`src/rtl/view_scroller.sv`:
```
// view_scroller: tracks the camera window over world space (Y grows upward).
//   - view_bottom follows the doodle once it rises past the scroll line
//     (view_bottom + SCROLL_MARGIN). The view advances at most MAX_STEP per
//     frame tick, so a large jump is caught up over several frames.
//   - A doodle below view_bottom ends the game. score is the highest
//     view_bottom reached, saturated to SCORE_WIDTH bits.
// Ports:
//   clk, reset        clock, asynchronous active-high reset
//   frame_tick        one-cycle pulse per frame
//   start             starts/restarts a game; wins over a same-cycle tick
//   doodle_valid      doodle_y is valid this cycle
//   doodle_y          signed doodle world Y
//   view_bottom       registered world Y of the bottom screen row
//   view_top          view_bottom + SCREEN_HEIGHT - 1
//   scroll_delta      advance applied on the last update, 0 otherwise
//   new_view          one-cycle pulse when view_bottom changed
//   fell              one-cycle pulse on fall detection
//   game_over         high while the game is over
//   score             saturating max height
//   busy_scroll       high while catching up after a jump
module view_scroller #(
  parameter int WIDTH         = 32,
  parameter int SCREEN_HEIGHT = 700,
  parameter int SCROLL_MARGIN = 350,
  parameter int MAX_STEP      = 4,
  parameter int SCORE_WIDTH   = 24
) (
  input  logic                               clk,
  input  logic                               reset,
  input  logic                               frame_tick,
  input  logic                               start,
  input  logic                               doodle_valid,
  input  logic [WIDTH-1:0]                   doodle_y,
  output logic [WIDTH-1:0]                   view_bottom,
  output logic [WIDTH-1:0]                   view_top,
  output logic [$clog2(MAX_STEP+1)-1:0]      scroll_delta,
  output logic                               new_view,
  output logic                               fell,
  output logic                               game_over,
  output logic [SCORE_WIDTH-1:0]             score,
  output logic                               busy_scroll
);

  localparam int DW = $clog2(MAX_STEP + 1);
  // Two guard bits: enough for sign plus view_bottom + SCROLL_MARGIN.
  localparam int EW = WIDTH + 2;
  localparam int XW = (WIDTH > SCORE_WIDTH) ? WIDTH : SCORE_WIDTH;

  localparam logic [WIDTH-1:0]      VIEW_MAX  = WIDTH'((64'd1 << (WIDTH - 1)) - 64'(SCREEN_HEIGHT));
  localparam logic [WIDTH-1:0]      TOP_OFS   = WIDTH'(SCREEN_HEIGHT - 1);
  localparam logic signed [EW-1:0]  MARGIN_S  = EW'(SCROLL_MARGIN);
  localparam logic signed [EW-1:0]  STEP_S    = EW'(MAX_STEP);
  localparam logic signed [EW-1:0]  ZERO_S    = '0;
  localparam logic [XW-1:0]         SCORE_MAX = XW'({SCORE_WIDTH{1'b1}});

  typedef enum logic [1:0] {IDLE, TRACK, SCROLL, OVER} state_t;

  state_t state, state_next;

  logic signed [EW-1:0] dy_s, vb_s, gap;
  logic                 fall, gap_pos, gap_big, upd;
  logic [DW-1:0]        step_raw, step;
  logic [WIDTH-1:0]     headroom, vb_adv;
  logic [XW-1:0]        vb_adv_x;
  logic [SCORE_WIDTH-1:0] score_adv;

  logic [WIDTH-1:0]       vb_next;
  logic [SCORE_WIDTH-1:0] score_next;
  logic [DW-1:0]          delta_next;
  logic                   nv_next, fell_next;

  // Candidate update arithmetic.
  always_comb begin
    dy_s     = {{2{doodle_y[WIDTH-1]}}, doodle_y};
    vb_s     = {2'b00, view_bottom};
    gap      = dy_s - vb_s - MARGIN_S;
    fall     = dy_s < vb_s;
    gap_pos  = gap > ZERO_S;
    gap_big  = gap > STEP_S;
    step_raw = gap_big ? DW'(MAX_STEP) : DW'(gap);
    // Clip the step so view_bottom never passes VIEW_MAX.
    headroom = VIEW_MAX - view_bottom;
    step     = (WIDTH'(step_raw) > headroom) ? DW'(headroom) : step_raw;
    vb_adv   = view_bottom + WIDTH'(step);
    vb_adv_x = XW'(vb_adv);
    score_adv = (vb_adv_x > SCORE_MAX) ? '1 : SCORE_WIDTH'(vb_adv_x);
    upd      = frame_tick && doodle_valid && !start &&
               ((state == TRACK) || (state == SCROLL));
  end

  // State register.
  always_ff @(posedge clk or posedge reset) begin
    if (reset) state <= IDLE;
    else       state <= state_next;
  end

  // Next state and next datapath values.
  always_comb begin
    state_next = state;
    vb_next    = view_bottom;
    score_next = score;
    delta_next = '0;
    nv_next    = 1'b0;
    fell_next  = 1'b0;
    if (start) begin
      state_next = TRACK;
      vb_next    = '0;
      score_next = '0;
    end else if (upd) begin
      if (fall) begin
        state_next = OVER;
        fell_next  = 1'b1;
      end else if (gap_pos) begin
        // Stay in SCROLL while more than one step remains, even if the
        // step itself was clipped at VIEW_MAX.
        state_next = gap_big ? SCROLL : TRACK;
        if (step != '0) begin
          vb_next    = vb_adv;
          score_next = score_adv;
          delta_next = step;
          nv_next    = 1'b1;
        end
      end else begin
        state_next = TRACK;
      end
    end
  end

  always_ff @(posedge clk or posedge reset) begin
    if (reset) begin
      view_bottom  <= '0;
      score        <= '0;
      scroll_delta <= '0;
      new_view     <= 1'b0;
      fell         <= 1'b0;
    end else begin
      view_bottom  <= vb_next;
      score        <= score_next;
      scroll_delta <= delta_next;
      new_view     <= nv_next;
      fell         <= fell_next;
    end
  end

  // State-decoded outputs.
  always_comb begin
    busy_scroll = (state == SCROLL);
    game_over   = (state == OVER);
    view_top    = view_bottom + TOP_OFS;
  end

endmodule

```
`config.mk`:
```
export PLATFORM = ihp-sg13g2
export DESIGN_NAME = view_scroller
export DESIGN_NICKNAME = d
export VERILOG_FILES = /design/src/rtl/view_scroller.sv
export SDC_FILE = /design/constraint.sdc
export NUM_CORES = 1
export LEC_CHECK = 0
export ABC_CLOCK_PERIOD_IN_PS = 3200
export BUFFER_PORTS_ARGS = -buffer_cell sg13g2_buf_4
export CAP_MARGIN = 20
export CORE_MARGIN = 24
export CORE_UTILIZATION = 40
export DETAILED_ROUTE_END_ITERATION = 6
export GPL_TIMING_DRIVEN = 0
export PLACE_DENSITY = 0.66
export SYNTH_ARGS = -nofsm -noshare
export SYNTH_HDL_FRONTEND = slang
export SYNTH_SLANG_ARGS = --single-unit
```
`constraint.sdc`:
```
create_clock -name clk -period 3.2 [get_ports clk]
set_input_delay 0.32 -clock clk [delete_from_list [all_inputs] [get_ports clk]]
set_output_delay 0.32 -clock clk [all_outputs]
set_load 0.1 [all_outputs]
```
`ihp-sg13g2_excerpts/config.mk`:
```
# Some lines of ihp-sg13g2/config.mk
# A value set with ?= is a default, which the design's own settings replace.
export DONT_USE_CELLS += \
sg13g2_lgcp_1 \
sg13g2_sighold \
sg13g2_slgcp_1 \
sg13g2_dfrbp_2
export MIN_ROUTING_LAYER    ?= Metal2
export MAX_ROUTING_LAYER    ?= Metal5
```
`ihp-sg13g2_excerpts/tech.lef`:
```
# Some lines of ihp-sg13g2/lef/sg13g2_tech.lef
LAYER Metal2
  TYPE ROUTING ;
  DIRECTION VERTICAL ;
  PITCH 0.48 ;
  WIDTH 0.20 ;
END Metal2
LAYER Metal3
  TYPE ROUTING ;
  DIRECTION HORIZONTAL ;
  PITCH 0.42 ;
  WIDTH 0.20 ;
END Metal3
LAYER Metal4
  TYPE ROUTING ;
  DIRECTION VERTICAL ;
  PITCH 0.48 ;
  WIDTH 0.20 ;
END Metal4
LAYER Metal5
  TYPE ROUTING ;
  DIRECTION HORIZONTAL ;
  PITCH 0.42 ;
  WIDTH 0.20 ;
END Metal5
# Some lines of ihp-sg13g2/lef/sg13g2_stdcell.lef
SITE CoreSite
  CLASS CORE ;
  SIZE 0.48 BY 3.78 ;
END CoreSite
```
`ihp-sg13g2_excerpts/setRC.tcl`:
```
# Some lines of ihp-sg13g2/setRC.tcl
# Resistance in kohm and capacitance in pF, per um of wire. Final timing uses extracted values instead.
set_layer_rc -layer Metal2 -resistance 2.53519E-03 -capacitance 1.69121E-04
set_layer_rc -layer Metal3 -resistance 1.54329E-03 -capacitance 1.82832E-04
set_layer_rc -layer Metal4 -resistance 6.31424E-04 -capacitance 1.66454E-04
set_layer_rc -layer Metal5 -resistance 6.84051E-04 -capacitance 8.57431E-05
set_wire_rc -signal -resistance 2.07259E-03 -capacitance 1.73072E-04
set_wire_rc -clock -resistance 2.48603E-03 -capacitance 1.44812E-04
```
`ihp-sg13g2_excerpts/cells.lib`:
```
/* Excerpt of the cell library that the flow read, with its values unchanged. Cells: for some kinds
   of gate, the type with the most instances after synthesis of the first run. Some cells of the
   worst setup path after layout of the first run are included. Delay tables are given for some arcs
   of that path. Everything else is left out. */
/* ihp-sg13g2/lib/sg13g2_stdcell_typ_1p20V_25C.lib */
library (sg13g2_stdcell_typ_1p20V_25C) {
  delay_model : table_lookup;
  capacitive_load_unit (1,pf);
  leakage_power_unit : "1pW";
  time_unit : "1ns";
  voltage_unit : "1V";
  input_threshold_pct_fall : 50;
  input_threshold_pct_rise : 50;
  nom_temperature : 25;
  nom_voltage : 1.2;
  output_threshold_pct_fall : 50;
  output_threshold_pct_rise : 50;
  slew_lower_threshold_pct_fall : 20;
  slew_lower_threshold_pct_rise : 20;
  slew_upper_threshold_pct_fall : 80;
  slew_upper_threshold_pct_rise : 80;
  operating_conditions (sg13g2_stdcell_typ_1p20V_25C) {
    process : 1;
    temperature : 25;
    voltage : 1.2;
  }
  lu_table_template (TIMING_DELAY_7x7ds1) {
    variable_1 : input_net_transition;
    variable_2 : total_output_net_capacitance;
  }
  cell (sg13g2_a21oi_1) {
    area : 9.072;
    cell_leakage_power : 114.477;
    pin (Y) {
      direction : "output";
      function : "!((A1*A2)+B1)";
    }
    pin (A1) {
      direction : "input";
      capacitance : 0.00301392;
    }
    pin (A2) {
      direction : "input";
      capacitance : 0.00304949;
    }
    pin (B1) {
      direction : "input";
      capacitance : 0.00287829;
    }
  }
  cell (sg13g2_dfrbpq_2) {
    area : 50.8032;
    pin (Q) {
      direction : "output";
      function : "IQ";
      timing () {
        related_pin : "CLK";
        timing_sense : non_unate;
        timing_type : rising_edge;
        cell_rise (TIMING_DELAY_7x7ds1) {
          index_1 ("0.0186, 0.0966, 0.174, 0.3294, 0.6408, 1.263, 2.5074");
          index_2 ("0.001, 0.0468, 0.078, 0.1296, 0.216, 0.36, 0.6");
          values ( \
            "0.167479, 0.239245, 0.282804, 0.354412, 0.474129, 0.673521, 1.006", \
            "0.205028, 0.276785, 0.320311, 0.392013, 0.511729, 0.711206, 1.04357", \
            "0.230715, 0.302456, 0.345941, 0.417511, 0.537241, 0.736556, 1.0695", \
            "0.269105, 0.340814, 0.384362, 0.455974, 0.575667, 0.774967, 1.10725", \
            "0.3243, 0.396061, 0.439583, 0.511148, 0.630938, 0.830225, 1.16242", \
            "0.400433, 0.47233, 0.515871, 0.587529, 0.707205, 0.906748, 1.23883", \
            "0.502744, 0.575123, 0.618683, 0.690349, 0.810033, 1.00941, 1.34157" \
          );
        }
      }
    }
    pin (CLK) {
      direction : "input";
      capacitance : 0.00277906;
    }
    pin (D) {
      direction : "input";
      capacitance : 0.00142328;
    }
    pin (RESET_B) {
      direction : "input";
      capacitance : 0.00513072;
    }
    ff (IQ,IQN) {
      clear : "RESET_B'";
      clocked_on : "CLK";
      next_state : "D";
    }
  }
  cell (sg13g2_nand2_1) {
    area : 7.2576;
    cell_leakage_power : 81.2456;
    pin (Y) {
      direction : "output";
      function : "!(A*B)";
    }
    pin (A) {
      direction : "input";
      capacitance : 0.00288593;
    }
    pin (B) {
      direction : "input";
      capacitance : 0.00297812;
    }
  }
  cell (sg13g2_nor2_1) {
    area : 7.2576;
    cell_leakage_power : 82.9235;
    pin (Y) {
      direction : "output";
      function : "!(A+B)";
    }
    pin (A) {
      direction : "input";
      capacitance : 0.00304068;
    }
    pin (B) {
      direction : "input";
      capacitance : 0.00291906;
    }
  }
  cell (sg13g2_nor4_2) {
    area : 21.7728;
    pin (Y) {
      direction : "output";
      function : "!(A+B+C+D)";
      timing () {
        related_pin : "C";
        timing_sense : negative_unate;
        timing_type : combinational;
        cell_rise (TIMING_DELAY_7x7ds1) {
          index_1 ("0.0186, 0.0966, 0.174, 0.3294, 0.6408, 1.263, 2.5074");
          index_2 ("0.001, 0.0468, 0.078, 0.1296, 0.216, 0.36, 0.6");
          values ( \
            "0.0914896, 0.366506, 0.550948, 0.855455, 1.36546, 2.2153, 3.6316", \
            "0.115165, 0.392629, 0.577629, 0.883228, 1.39341, 2.24354, 3.6603", \
            "0.13108, 0.416917, 0.602156, 0.908036, 1.41844, 2.26848, 3.6865", \
            "0.153907, 0.466131, 0.653109, 0.959166, 1.47017, 2.32141, 3.73868", \
            "0.184139, 0.555214, 0.753106, 1.06475, 1.57717, 2.42881, 3.84633", \
            "0.230443, 0.693614, 0.92144, 1.25852, 1.78741, 2.64101, 4.05772", \
            "0.308915, 0.898428, 1.17894, 1.57503, 2.16212, 3.05847, 4.48963" \
          );
        }
      }
    }
    pin (A) {
      direction : "input";
      capacitance : 0.00575888;
    }
    pin (B) {
      direction : "input";
      capacitance : 0.00571716;
    }
    pin (C) {
      direction : "input";
      capacitance : 0.00567206;
    }
    pin (D) {
      direction : "input";
      capacitance : 0.00553397;
    }
  }
  cell (sg13g2_o21ai_1) {
    area : 9.072;
    cell_leakage_power : 126.64;
    pin (Y) {
      direction : "output";
      function : "!((A1+A2)*B1)";
    }
    pin (A1) {
      direction : "input";
      capacitance : 0.00337155;
    }
    pin (A2) {
      direction : "input";
      capacitance : 0.0033406;
    }
    pin (B1) {
      direction : "input";
      capacitance : 0.00320963;
    }
  }
  cell (sg13g2_xnor2_1) {
    area : 14.5152;
    cell_leakage_power : 194.767;
    pin (Y) {
      direction : "output";
      function : "!(A^B)";
      timing () {
        related_pin : "B";
        timing_sense : non_unate;
        timing_type : combinational;
        cell_rise (TIMING_DELAY_7x7ds1) {
          index_1 ("0.0186, 0.0966, 0.174, 0.3294, 0.6408, 1.263, 2.5074");
          index_2 ("0.001, 0.0234, 0.039, 0.0648, 0.108, 0.18, 0.3");
          values ( \
            "0.04714, 0.18021, 0.270233, 0.418857, 0.667403, 1.08137, 1.77114", \
            "0.0754391, 0.216223, 0.306536, 0.455278, 0.70431, 1.11826, 1.80917", \
            "0.0931871, 0.250497, 0.341779, 0.490536, 0.739384, 1.15429, 1.84316", \
            "0.117208, 0.310498, 0.410206, 0.56315, 0.812356, 1.22616, 1.91621", \
            "0.149833, 0.402467, 0.524303, 0.697577, 0.959387, 1.37655, 2.06584", \
            "0.191337, 0.52849, 0.685582, 0.903255, 1.20989, 1.66133, 2.36013", \
            "0.243792, 0.692733, 0.905899, 1.19166, 1.58563, 2.13011, 2.91259" \
          );
        }
      }
    }
    pin (A) {
      direction : "input";
      capacitance : 0.00562179;
    }
    pin (B) {
      direction : "input";
      capacitance : 0.00508831;
    }
  }
}
```
# The excerpt's cells in the synthesized netlist of the first run

Instances and area:

| library cell                  | number | area (um^2) |
|---|---|---|
| o21ai_1                       | 135    | 1224.7 |
| a21oi_1                       | 98     | 889.1 |
| xnor2_1                       | 97     | 1408.0 |
| nor2_1                        | 90     | 653.2 |
| nand2_1                       | 89     | 645.9 |
| nor4_2                        | 2      | 43.5 |
| types not in the excerpt (27) | 756    | 10404.8 |
| all cells                     | 1267   | 15269.2 |

# Slew, load and delay along the final worst setup path of the first run

Loads are pin plus wire capacitance. Wire resistance can move a delay away from a plain table lookup.

Kind: register to register
Launch clock arrival: 0.2987 ns

Arc by arc:

| library cell | pins     | edges        | input wire delay (ns) | slew at the input (ns) | output load (pF) | cell delay (ns) |
|---|---|---|---|---|---|---|
| dfrbpq_2     | CLK -> Q | rise -> rise | 0.0000                | 0.0266                 | 0.0214           | 0.2031 |
| xnor2_1      | B -> Y   | rise -> rise | 0.0003                | 0.0554                 | 0.0211           | 0.1828 |
| a21oi_2      | A2 -> Y  | rise -> fall | 0.0002                | 0.1982                 | 0.0124           | 0.1217 |
| mux2_1       | A0 -> X  | fall -> fall | 0.0001                | 0.0728                 | 0.0112           | 0.1532 |
| o21ai_1      | A1 -> Y  | fall -> rise | 0.0002                | 0.0581                 | 0.0090           | 0.1380 |
| buf_2        | A -> X   | rise -> rise | 0.0002                | 0.1228                 | 0.0246           | 0.1384 |
| buf_1        | A -> X   | rise -> rise | 0.0005                | 0.0622                 | 0.0094           | 0.0930 |
| a221oi_1     | A1 -> Y  | rise -> fall | 0.0001                | 0.0478                 | 0.0119           | 0.1144 |
| nor4_2       | B -> Y   | fall -> rise | 0.0002                | 0.1124                 | 0.0118           | 0.2007 |
| xnor2_1      | A -> Y   | rise -> rise | 0.0002                | 0.1613                 | 0.0110           | 0.1613 |
| nand3_1      | C -> Y   | rise -> fall | 0.0002                | 0.1265                 | 0.0125           | 0.1634 |
| nor4_2       | C -> Y   | fall -> rise | 0.0002                | 0.1272                 | 0.0115           | 0.1860 |
| nand4_1      | A -> Y   | rise -> fall | 0.0002                | 0.1605                 | 0.0138           | 0.2117 |
| buf_4        | A -> X   | fall -> fall | 0.0003                | 0.1933                 | 0.0220           | 0.1441 |
| a221oi_1     | A2 -> Y  | fall -> rise | 0.0006                | 0.0373                 | 0.0090           | 0.1969 |
| buf_1        | A -> X   | rise -> rise | 0.0001                | 0.1755                 | 0.0051           | 0.1164 |
| a221oi_1     | C1 -> Y  | rise -> fall | 0.0001                | 0.0360                 | 0.0046           | 0.0398 |
| a21o_1       | A1 -> X  | fall -> fall | 0.0000                | 0.0768                 | 0.0182           | 0.1633 |
| buf_8        | A -> X   | fall -> fall | 0.0003                | 0.0724                 | 0.0251           | 0.0971 |
| buf_16       | A -> X   | fall -> fall | 0.0005                | 0.0262                 | 0.0297           | 0.0717 |
| a221oi_1     | C1 -> Y  | fall -> rise | 0.0006                | 0.0217                 | 0.0107           | 0.1342 |
| buf_8        | A -> X   | rise -> rise | 0.0001                | 0.1971                 | 0.0469           | 0.1421 |
| buf_1        | A -> X   | rise -> rise | 0.0007                | 0.0426                 | 0.0112           | 0.0898 |
| buf_8        | A -> X   | rise -> rise | 0.0001                | 0.0542                 | 0.0090           | 0.0763 |
| a21oi_1      | A1 -> Y  | rise -> fall | 0.0001                | 0.0198                 | 0.0041           | 0.0530 |

Arrival time: 3.6968 ns
Required time: 3.3718 ns
Slack: -0.3250 ns

==> results of run 1 <==
==> Yosys cell counts, drive strengths merged <==
library cell,number,share of area
a21o,22,0.018
a21oi,119,0.078
a221oi,36,0.034
a22oi,20,0.014
and2,28,0.017
and3,6,0.0050
and4,12,0.011
buf,121,0.074
dfrbpq,63,0.20
inv,44,0.016
mux2,23,0.027
nand2,89,0.042
nand2b,57,0.034
nand3,72,0.043
nand3b,23,0.019
nand4,27,0.019
nor2,90,0.043
nor2b,52,0.031
nor3,38,0.023
nor4,20,0.016
o21ai,135,0.080
or2,20,0.012
or3,13,0.011
or4,4,0.0038
xnor2,97,0.092
xor2,36,0.034
==> per-stage QoR <==
stage	util	hold WS, ps	area [µm²]
after floorplan	-	341.9	15490
after global placement	0.4544	330.2	17110
after detailed placement	0.4694	328.1	17680
after CTS	0.5440	290.9	20490
after global routing	0.5568	310.0	20970
final	0.5568	322.0	20970
==> power by group <==
part	total, W	internal, W	switching, W
clock network	0.00107	0.000748	0.000319
registers	0.00109	0.00108	0.00000713
logic	0.000489	0.000199	0.000290
total	0.00265	0.00203	0.000615
==> kinds of logic (layout without fill, tap and decap cells) <==
kind of cell / Yosys count / after routing / share of synthesized area
AOI/OAI and AO/OA: 332 / 332 / 0.2251
xor gates and xnor gates: 133 / 133 / 0.1264
buffers and inverters: 165 / 552 / 0.08995
DFF: 63 / 63 / 0.2021
muxes: 23 / 23 / 0.02733
and+or+nand+nor: 551 / 551 / 0.3290
==> cell usage in the layout (no fill, tap or decap), types with 39 or more instances in the layout <==
cell and count:
sg13g2_xnor2_1 97, sg13g2_o21ai_1 135, sg13g2_nand3_1 72, sg13g2_buf_4 126, sg13g2_buf_8 39, sg13g2_a21oi_1 89, sg13g2_nor2_1 88, sg13g2_buf_2 64
sg13g2_nand2b_1 56, sg13g2_inv_1 42, sg13g2_nor2b_1 41, sg13g2_dfrbpq_1 47, sg13g2_nand2_1 87, sg13g2_buf_1 246
==> how the worst max path moves through the flow <==
stage / from / endpoint / slack (ps) / cells after the start
after floorplan: view_bottom[10] / score[22] / -350 / 21
after global placement: doodle_y[6] / view_bottom[10] / -550 / 21
after detailed placement: view_bottom[15] / score[6] / -1090 / 25
after CTS: view_bottom[2] / score[4] / -110 / 24
after global routing: view_bottom[4] / scroll_delta[1] / -490 / 28
final: view_bottom[4] / score[18] / -320 / 24
==> layer usage <==
| metal | up-vias | share of wire | global-route usage |
|---|---|---|---|
| Metal3 | 667 | 0.42 | 0.1727 |
| Metal2 | 5226 | 0.48 | 0.2731 |
| Metal5 | - | 0.0030 | 0 |
| Metal4 | 17 | 0.094 | 0.007826 |
| Metal1 | 5248 | - | - |
==> registers in the layout, indices dropped and copies added (netlist names) <==
signal,flops
view_bottom,32
score,24
scroll_delta,3
state,2
fell,1
new_view,1
==> what timing repair did <==
item / CTS / global route
pin swaps: 95 / 55
hold buffers: 0 / 0
cloned: 0 / 0
resized for setup: 168 / 31
setup buffers: 173 / 24
endpoints found under the setup margin: 57 / 58
==> worst max-delay path: stages, from the launching register on <==
cell	delay, ps
sg13g2_dfrbpq_2	200
sg13g2_xnor2_1	180
sg13g2_a21oi_2	120
sg13g2_mux2_1	150
sg13g2_o21ai_1	140
sg13g2_buf_2	140
sg13g2_buf_1	90
sg13g2_a221oi_1	110
sg13g2_nor4_2	200
sg13g2_xnor2_1	160
sg13g2_nand3_1	160
sg13g2_nor4_2	190
sg13g2_nand4_1	210
sg13g2_buf_4	140
sg13g2_a221oi_1	200
sg13g2_buf_1	120
sg13g2_a221oi_1	40
sg13g2_a21o_1	160
sg13g2_buf_8	100
sg13g2_buf_16	70
sg13g2_a221oi_1	130
sg13g2_buf_8	140
sg13g2_buf_1	90
sg13g2_buf_8	80
sg13g2_a21oi_1	50
==> area by class of cell <==
class                      count  area [µm²]
clock inverter                 1       5.443
clock buffer                  17       749.3
fill                        2173       16690
multi-input combinational   1039       11030
timing repair buffer         381        4385
sequential                    63        3115
inverter                      44       248.6
buffer                       109        1432
==> PnR_summary.wiki, run 1 <==
{| class="wikitable"
! Metric !! Value
|-
| Number of global-route vias before repair || 10590
|-
| Endpoint of the worst hold path || view_bottom[23]
|-
| Worst R2R End || score[18]
|-
| Half-perimeter wire length after detailed placement || 39100 µm
|-
| Worst hold path class || in2reg
|-
| Start of the worst register-to-register path || view_bottom[4]
|-
| Total routing resource utilization after global routing || 0.1106
|-
| Startpoint of the tightest hold check path || start
|-
| Metal2 wire length || 24560 µm
|-
| Number of vias per cell after detailed routing || 6.746
|-
| Max-cap check violation count || 0
|-
| Syn nets || 1304
|-
| Synthesis-to-layout area growth || 37.32%
|-
| Number of max-slew violations in the final report || 0
|-
| GPL Wtd Cong || 0.5138
|-
| Vias post-DR || 11160
|-
| Metal4 routed wirelength || 4806 µm
|-
| Final worst-path cycle share || 1.102
|-
| Pwr Total || 0.002648 W
|-
| Clock skew || 6.905 ps
|-
| Final critical-path setup slack || -325.0 ps
|-
| Wire length of the first global-routing pass || 75160 µm
|-
| Average wire per cell in the routed design || 31.01 µm
|-
| Number of distinct standard cells referenced by the synthesized netlist || 33
|-
| Final instance count without filler cells || 1654
|-
| Number of inserted diodes || 0
|-
| First-pass iteration count of the detailed router || 5
|-
| Number of nets in the final layout || 1692
|-
| Synth warn || 1
|-
| Pin count of the biggest net entering global routing || 17
|-
| Total I/O pin count || 132
|-
| Die outline height || 243.4 µm
|-
| Final Hold Violating Endpoints || 0
|-
| Worst-case reg-to-reg path depth || 24
|-
| Top fanout value on the critical path || 5
|-
| Required time of the critical path || 3370 ps
|-
| Clock transition time at the flip-flop clock pins of the worst setup and hold paths || 30 ps
|-
| Length of routed Metal3 wiring || 21770 µm
|-
| VDD IR-drop max || 6.048 mV
|-
| DRT antenna net count || 0
|-
| Final routed DRC violation total || 0
|-
| Kind of end point of the critical path || flop
|-
| Pre-CTS worst setup slack || -1094 ps
|-
| Floorplan die area || 59240 µm²
|-
| Reg2reg setup slack || -320 ps
|-
| Initial antenna violation count || 0
|-
| Worst Setup Path Type || reg2reg
|-
| Port Buffer Count || 112
|-
| Avg Inst Size Synth || 12.05 µm²
|-
| Clock Latency Late Sink || 300 ps
|-
| Number of buffers inserted during clock tree synthesis || 17
|-
| Setup repair after global routing missed its margin || true
|-
| Pins over their fanout limit || 1
|-
| Critical path startpoint category || flop
|-
| Depth of the worst hold-timing path || 2
|-
| Cell count after placement || 1457
|-
| Initial Utilization || 0.4055
|-
| Violated checks || max-fanout violations, negative setup slack
|-
| Maximum achievable frequency || 283.7 MHz
|-
| Num rows || 51
|-
| Number of synthesized register bits || 63
|-
| Number of setup violations in the final report || 57
|-
| Layout cell share with drive strength beyond 1 || 0.2074
|-
| Total core area || 37660 µm²
|-
| Buffer depth of the longest clock path || 2
|-
| Outcome || finished, violations left
|-
| Depth of the CTS H-tree || 4
|-
| P per Cell Area || 126.3 nW/µm²
|-
| Clock Tree Root || sg13g2_buf_8
|-
| Slew at the pin closest to its max-slew limit || 519.5 ps
|-
| Max transition margin || 0.7928
|-
| Overflow after GRT || 0
|-
| Synthesized instance count || 1267
|-
| Number of clock sinks || 63
|-
| Standby leakage power || 1198 nW
|-
| Die width || 243.4 µm
|-
| Number of DRC violations after detailed-routing iteration 0 || 1065
|-
| Cell area after synthesis || 15270 µm²
|-
| Shortest clock period the worst path allows after layout || 3525 ps
|-
| Clock tree from TritonCTS || built
|-
| Final WL || 51290 µm
|-
| Number of tap cells added at floorplan || 0
|-
| Crit path DAT || 3700 ps
|-
| Post-Route Setup TNS || -14460 ps
|-
| Fraction of the yosys area taken by sequential cells || 0.2021
|}
Note: power is estimated with default switching activity, not from simulation.
==> run 2, diff against run 1 <==
- ABC_AREA: unset -> 1
- ABC_CLOCK_PERIOD_IN_PS: 3200 -> 4500
- clock period: 3.2 -> 4.5 ns (I/O delays scaled with it)
==> PnR_summary.wiki, run 2 <==
{| class="wikitable"
! Metric !! Value
|-
| Layout cell share with drive strength beyond 1 || 0.2949 (+0.08749)
|-
| Floorplan die area || 47530 µm² (-20%)
|-
| Clock tree from TritonCTS || built
|-
| Max transition margin || 0.8353 (+0.04249)
|-
| Max-cap check violation count || 0 (unchanged)
|-
| Overflow after GRT || 0 (unchanged)
|-
| P per Cell Area || 154.9 nW/µm² (+23%)
|-
| Most numerous cell in the Yosys netlist || sg13g2_nor2_1
|-
| Avg Inst Size Synth || 11.59 µm² (-3.9%)
|-
| Crit path buffers/inverters || 8 (-1)
|-
| Synth warn || 1 (unchanged)
|-
| Number of vias per cell after detailed routing || 5.712 (-15%)
|-
| Start of the worst register-to-register path || view_bottom[1]
|-
| Leading registers by flop count || view_bottom (32), score (24), scroll_delta (3)
|-
| Main combinational cell family by area after synthesis || simple AND/OR/NAND/NOR gates
|-
| Number of setup violations in the final report || 40 (-30%)
|-
| Depth of the CTS H-tree || 4 (unchanged)
|-
| Final instance count without filler cells || 1343 (-19%)
|-
| GPL Wtd Cong || 0.5294 (+3.0%)
|-
| Final Hold Violating Endpoints || 0 (unchanged)
|-
| Required time of the critical path || 4670 ps (+1300 ps)
|-
| Top fanout value on the critical path || 8 (+3)
|-
| Commonest cells in the synthesized netlist || sg13g2_nor2_1, sg13g2_nand2_1, sg13g2_inv_1
|-
| DRT antenna net count || 0 (unchanged)
|-
| Violated checks || max-fanout violations, negative setup slack
|-
| Slew at the pin closest to its max-slew limit || 412.9 ps (-106.5 ps)
|-
| Complex-gate fraction of the synthesized area || 0.1258 (-0.09929)
|-
| Crit path DAT || 5080 ps (+1380 ps)
|-
| Largest delay share family, worst path || simple AND/OR/NAND/NOR gates
|-
| Buffer depth of the longest clock path || 2 (unchanged)
|-
| Xor-xnor portion of the synthesized cell area || 0.1004 (-0.02601)
|-
| Final core occ || 0.5858 (+0.02906)
|-
| Syn nets || 1035 (-21%)
|-
| Synthesized instance count || 998 (-21%)
|-
| Number of synthesized register bits || 63 (unchanged)
|-
| Total I/O pin count || 132 (unchanged)
|-
| Most common library cell in the layout ignoring fill and taps || sg13g2_buf_1
|-
| Startpoint of the tightest hold check path || state[0]
|-
| Leading post-synthesis cells by cell area || sg13g2_dfrbpq_1, sg13g2_nor2_1, sg13g2_nand2_1
|-
| Clock Latency Late Sink || 300 ps (about the same)
|-
| Standby leakage power || 855.1 nW (-29%)
|-
| Multiplexer share of the synthesized area || 0 (-0.02733)
|-
| Number of tap cells added at floorplan || 0 (unchanged)
|-
| Max FFs per register || 32 (unchanged)
|-
| Setup repair after global routing missed its margin || true
|-
| Num rows || 44 (-14%)
|-
| Kind of end point of the critical path || flop
|-
| Number of clock sinks || 63 (unchanged)
|-
| Total routing resource utilization after global routing || 0.09643 (-0.01412)
|-
| Final critical-path setup slack || -407.9 ps (-82.88 ps)
|-
| Final worst-path cycle share || 1.091 (-0.01092)
|-
| Standard cell with the maximum stage delay on the critical path || sg13g2_nor4_2
|-
| Number of nets in the final layout || 1381 (-18%)
|-
| Clock transition time at the flip-flop clock pins of the worst setup and hold paths || 30 ps (about the same)
|-
| Maximum achievable frequency || 203.8 MHz (-28%)
|-
| Wire length of the first global-routing pass || 52020 µm (-31%)
|-
| Final WL || 35830 µm (-30%)
|-
| Pins over their fanout limit || 1 (unchanged)
|-
| Post-Route Setup TNS || -11360 ps (+3097 ps)
|-
| Initial Utilization || 0.4092 (+0.003702)
|-
| Number of inserted diodes || 0 (unchanged)
|-
| Average wire per cell in the routed design || 26.68 µm (-14%)
|-
| VDD IR-drop max || 5.169 mV (-15%)
|-
| Vias post-DR || 7671 (-31%)
|-
| Clock skew || 12.62 ps (+5.711 ps)
|-
| Clock Tree Root || sg13g2_buf_8
|-
| Total core area || 28260 µm² (-25%)
|-
| Metal2 wire length || 18340 µm (-25%)
|-
| Most instantiated flip-flop cell in the synthesis netlist || sg13g2_dfrbpq_1
|-
| First-pass iteration count of the detailed router || 4 (-1)
|-
| Top cell type by total area after synthesis || sg13g2_dfrbpq_1
|-
| Simple-gate share of the synthesized area || 0.3964 (+0.06733)
|-
| Reg2reg setup slack || -410 ps (-80 ps)
|-
| Reg with most FFs || view_bottom
|-
| Top cell type's share of synthesized area || 0.2669 (+0.06478)
|-
| Half-perimeter wire length after detailed placement || 27410 µm (-30%)
|-
| Die width || 218.0 µm (-10%)
|-
| Cell area after synthesis || 11560 µm² (-24%)
|-
| Initial antenna violation count || 0 (unchanged)
|-
| Length of routed Metal3 wiring || 14930 µm (-31%)
|-
| Number of buffers inserted during clock tree synthesis || 17 (unchanged)
|-
| Pin count of the biggest net entering global routing || 17 (unchanged)
|-
| Cell count after placement || 1156 (-21%)
|-
| Critical path startpoint category || flop
|-
| Slowest cell delay on critical path || 260 ps (+50 ps)
|-
| Final routed DRC violation total || 0 (unchanged)
|-
| Worst Setup Path Type || reg2reg
|-
| Metal4 routed wirelength || 2503 µm (-48%)
|-
| Number of global-route vias before repair || 7620 (-28%)
|-
| Number of distinct standard cells referenced by the synthesized netlist || 36 (+9.1%)
|-
| Port Buffer Count || 130 (+16%)
|-
| Fraction of the yosys area taken by sequential cells || 0.2669 (+0.06478)
|-
| Pwr Total || 0.002565 W (-3.1%)
|-
| Shortest clock period the worst path allows after layout || 4908 ps (+1383 ps)
|-
| Synthesis-to-layout area growth || 43.18%
|-
| Worst hold path class || reg2reg
|-
| Most frequent cell on the critical path || sg13g2_nand2_2
|-
| Commonest non-fill, non-tap cells in the layout || sg13g2_buf_1, sg13g2_nor2_1, sg13g2_buf_4
|-
| Number of DRC violations after detailed-routing iteration 0 || 549 (-48%)
|-
| Worst Setup SP || view_bottom[1]
|-
| Outcome || finished, violations left
|-
| Die outline height || 218.0 µm (-10%)
|-
| Number of max-slew violations in the final report || 0 (unchanged)
|}
## run 2: cell types whose count changed after synthesis, moves of 30 or more
| cell | before | now |
|---|---|---|
| sg13g2_a21oi_1 | 98 | 67 |
| sg13g2_a221oi_1 | 36 | 3 |
| sg13g2_buf_1 | 81 | 13 |
| sg13g2_inv_1 | 44 | 127 |
| sg13g2_nand2_1 | 89 | 148 |
| sg13g2_nand2_2 | 0 | 51 |
| sg13g2_nand2b_1 | 57 | 4 |
| sg13g2_nor2_1 | 90 | 173 |
| sg13g2_o21ai_1 | 135 | 45 |
| sg13g2_xnor2_1 | 97 | 67 |
## run 2: cell families after synthesis
kind of cell	after synthesis
xor+xnor	80
compound gates	143
simple gates	543
flops	63
buf+inv	169
## run 2: layer usage
metal / GRT usage / share of wire / up-vias
Metal1: - / - / 3922
Metal2: 0.2398 / 0.51 / 3431
Metal3: 0.1493 / 0.42 / 311
Metal4: 0.006987 / 0.070 / 7
Metal5: 0 / 0.0013 / -
## run 2: per-stage QoR
step                      hold WS (ps)  instance area [µm²]  setup slack [ps]
after global routing             333.6                16560            -828.1
final                            315.7                16560            -407.9
after floorplan                  293.6                11640            -284.8
after detailed placement         308.1                13730             -1449
after CTS                        316.5                15870            -298.8
after global placement           302.5                13520             -1022
## run 2: timing repair
| action | 4_1_cts | 5_1_grt |
|---|---|---|
| hold buffers | 0 | 0 |
| endpoints found under the setup margin | 56 | 56 |
| pin swaps | 34 | 43 |
| resized for setup | 70 | 95 |
| setup buffers | 157 | 49 |
## run 2: worst paths after layout
path | end | cells past startpoint
worst max-delay path | score[5] | 60
worst min-delay path | state[0] | 2
worst max register to register | score[5] | 60
worst min register to register | state[0] | 2
max in group asynchronous | score[18] | 6
min in group asynchronous | view_bottom[16] | 3
## run 2: worst min-delay path, stage by stage, from the launching register on
cell,delay [ps]
sg13g2_dfrbpq_1,200
sg13g2_inv_1,40
sg13g2_a21oi_1,50
## run 2: final cells by class
cell class	count	area, µm²
buffer	25	451.8
clock buffer	17	749.3
clock inverter	1	5.443
fill	1589	11700
inverter	137	805.6
multi-input combinational	766	7619
sequential	63	3095
timing repair buffer	334	3830
## run 2: report_power, final
| part | internal (W) | switching, W |
|---|---|---|
| Clock | 0.000532 | 0.000223 |
| Combinational | 0.000345 | 0.000622 |
| Sequential | 0.000814 | 0.0000290 |
| Total | 0.00169 | 0.000874 |
==> run 3, diff against run 2 <==
- CTS_BUF_LIST: unset -> sg13g2_buf_4
==> PnR_summary.wiki, run 3 (synthesis results as in run 2) <==
{| class="wikitable"
! Metric !! Value
|-
| Outcome || finished, violations left
|-
| Violated checks || max-fanout violations, negative setup slack
|-
| Sequential power share || 0.410 (+0.081)
|-
| Die outline height || 218.0 µm (unchanged)
|-
| Slowest cell delay on critical path || 220 ps (-40 ps)
|-
| Max-cap check violation count || 0 (unchanged)
|-
| Buffer depth of the longest clock path || 2 (unchanged)
|-
| Vias post-DR || 7474 (-2.6%)
|-
| Leading registers by flop count || view_bottom (32), score (24), scroll_delta (3)
|-
| Clock Tree Root || sg13g2_buf_4
|-
| Worst R2R End || score[19]
|-
| Final routed DRC violation total || 0 (unchanged)
|-
| Total core area || 28260 µm² (unchanged)
|-
| Worst-case reg-to-reg path depth || 57 (-5.0%)
|-
| Num rows || 44 (unchanged)
|-
| Start of the worst register-to-register path || view_bottom[0]
|-
| CTS Hold Buffers Added || 0 (unchanged)
|-
| Shortest clock period the worst path allows after layout || 5032 ps (+123.9 ps)
|-
| Share of power burned in the clock network || 0.145 (-0.149)
|-
| Reg2reg setup slack || -530 ps (-120 ps)
|-
| Slew at the pin closest to its max-slew limit || 416.2 ps (+3.300 ps)
|-
| Max FFs per register || 32 (unchanged)
|-
| DRT antenna net count || 0 (unchanged)
|-
| Critical path startpoint category || flop
|-
| Number of global-route vias before repair || 7233 (-5.1%)
|-
| Required time of the critical path || 4670 ps (about the same)
|-
| Most common library cell in the layout ignoring fill and taps || sg13g2_buf_4
|-
| Final critical-path setup slack || -531.8 ps (-123.9 ps)
|-
| GPL Wtd Cong || 0.5294 (unchanged)
|-
| Crit path DAT || 5200 ps (+120 ps)
|-
| Number of setup violations in the final report || 43 (+7.5%)
|-
| Worst Setup SP || view_bottom[0]
|-
| Setup repair after global routing missed its margin || true
|-
| Max transition margin || 0.8340 (-0.001316)
|-
| Reg with most FFs || view_bottom
|-
| Port Buffer Count || 130 (unchanged)
|-
| Total I/O pin count || 132 (unchanged)
|-
| Layout cell share with drive strength beyond 1 || 0.3124 (+0.01754)
|-
| Average wire per cell in the routed design || 26.69 µm (about the same)
|-
| Depth of the CTS H-tree || 4 (unchanged)
|-
| Kind of end point of the critical path || flop
|-
| Final worst-path cycle share || 1.118 (+0.02753)
|-
| Pwr Total || 0.002039 W (-21%)
|-
| Cell count after placement || 1156 (unchanged)
|-
| Wire length of the first global-routing pass || 49530 µm (-4.8%)
|-
| Number of max-slew violations in the final report || 0 (unchanged)
|-
| Startpoint of the tightest hold check path || score[19]
|-
| Pins over their fanout limit || 1 (unchanged)
|-
| Endpoint of the worst hold path || score[19]
|-
| Standby leakage power || 883.2 nW (+3.3%)
|-
| Final Hold Violating Endpoints || 0 (unchanged)
|-
| Floorplan die area || 47530 µm² (unchanged)
|-
| Clock skew || 11.33 ps (-1.284 ps)
|-
| Number of DRC violations after detailed-routing iteration 0 || 455 (-17%)
|-
| Total net switching power || 0.0007783 W (-11%)
|-
| Top fanout value on the critical path || 6 (-2)
|-
| Number of inserted diodes || 0 (unchanged)
|-
| Design internal power || 0.001260 W (-25%)
|-
| Standard cell with the maximum stage delay on the critical path || sg13g2_nor3_2
|-
| Half-perimeter wire length after detailed placement || 27410 µm (unchanged)
|-
| Overflow after GRT || 0 (unchanged)
|-
| Maximum achievable frequency || 198.7 MHz (-2.5%)
|-
| Number of buffers inserted during clock tree synthesis || 17 (unchanged)
|-
| Final instance count without filler cells || 1290 (-3.9%)
|-
| Final WL || 34430 µm (-3.9%)
|-
| Die width || 218.0 µm (unchanged)
|-
| Number of clock sinks || 63 (unchanged)
|-
| Switching part of the total || 0.3817 (+0.04100)
|-
| Synthesis-to-layout area growth || 36.76%
|-
| Number of tap cells added at floorplan || 0 (unchanged)
|-
| Depth of the worst hold-timing path || 2 (unchanged)
|-
| Worst hold path class || reg2reg
|-
| Pin count of the biggest net entering global routing || 17 (unchanged)
|-
| Most frequent cell on the critical path || sg13g2_nand2_2
|-
| P per Cell Area || 128.9 nW/µm² (-17%)
|-
| VDD IR-drop max || 3.418 mV (-34%)
|-
| Initial Utilization || 0.4092 (unchanged)
|-
| Worst Setup Path Type || reg2reg
|-
| Clock tree from TritonCTS || built
|-
| First-pass iteration count of the detailed router || 5 (+1)
|-
| Commonest non-fill, non-tap cells in the layout || sg13g2_buf_4, sg13g2_nor2_1, sg13g2_nand2_1, sg13g2_buf_1, sg13g2_inv_1
|-
| Portion of total power attributed to combinational logic || 0.446 (+0.069)
|-
| Number of vias per cell after detailed routing || 5.794 (+1.4%)
|-
| Total routing resource utilization after global routing || 0.09222 (-0.004212)
|-
| Number of nets in the final layout || 1328 (-3.8%)
|-
| Clock Latency Late Sink || 300 ps (about the same)
|-
| Initial antenna violation count || 0 (unchanged)
|-
| Clock transition time at the flip-flop clock pins of the worst setup and hold paths || 50 ps (+20 ps)
|}
run 3: changes by cell type in the layout (fill, tap and decap cells not counted), moves of 2 or more:
cell            delta
sg13g2_nor2b_2     -2
sg13g2_nand2_1     +5
sg13g2_nand2_2     -5
sg13g2_nor2_2      +5
sg13g2_buf_2       +2
sg13g2_nor2_1      -5
sg13g2_buf_4      +18
sg13g2_nor2b_1     +2
sg13g2_buf_16     -14
sg13g2_buf_1      -62
sg13g2_buf_8       +3
run 3: worst max-delay path: cells and delay by family (launching register included):
kind / cells / cell delay [ps]
AND/OR/NAND/NOR: 46 / 3670
buffers and inverters: 8 / 740
flip-flops: 1 / 200
AO/OA/AOI/OAI: 2 / 150
XOR/XNOR: 1 / 140
run 3: how the worst max path moves through the flow:
stage	end	slack [ps]	depth (start not counted)
2_1_floorplan	score[0]	-280	55
3_3_place_gp	score[2]	-1020	54
3_5_place_dp	score[0]	-1450	56
4_1_cts	score[2]	-380	56
5_1_grt	score[8]	-990	52
6_report	score[19]	-530	57
run 3: layout make-up:
cell class | count | area, µm²
Fill cell | 1644 | 12450
Multi-Input combinational cell | 766 | 7611
Timing Repair Buffer | 276 | 3498
Sequential cell | 63 | 3094
Inverter | 137 | 807.4
Buffer | 30 | 551.6
Clock buffer | 17 | 246.8
Clock inverter | 1 | 5.443
run 3: per-stage QoR:
stage | hold slack [ps] | area, µm² | setup slack, ps | TNS, ps | utilization
detailed placement | 308.1 | 13730 | -1449 | -63770 | 0.4857
global route | 338.0 | 15810 | -988.8 | -37640 | 0.5596
floorplan | 293.6 | 11640 | -284.8 | -6423 | -
global placement | 302.5 | 13520 | -1022 | -44180 | 0.4785
finish | 315.9 | 15810 | -531.8 | -15280 | 0.5596
CTS | 322.3 | 14780 | -379.9 | -10080 | 0.5230
run 3: power by group through the flow:
| stage | Clock [W] | Combinational (W) | Sequential [W] |
|---|---|---|---|
| after CTS | 0.000296 | 0.000847 | 0.000835 |
| after detailed placement | 0 | 0.000808 | 0.000843 |
| after global placement | 0 | 0.000794 | 0.000845 |
| after global routing | 0.000319 | 0.000966 | 0.000839 |
| final | 0.000295 | 0.000909 | 0.000835 |
| after floorplan | 0 | 0.000440 | 0.000997 |
run 3: layer usage:
layer | up-vias | wire length (µm) | GRT usage
Metal5 | - | 38 | 0
Metal4 | 2 | 1778 | 0.003586
Metal3 | 267 | 14830 | 0.1456
Metal2 | 3391 | 17770 | 0.2288
Metal1 | 3814 | - | -
run 3: repair_timing:
item                                    CTS  global route
gates resized for setup                  56           112
pin swaps                                21            47
endpoints found under the setup margin   56            56
setup buffers                            73            57
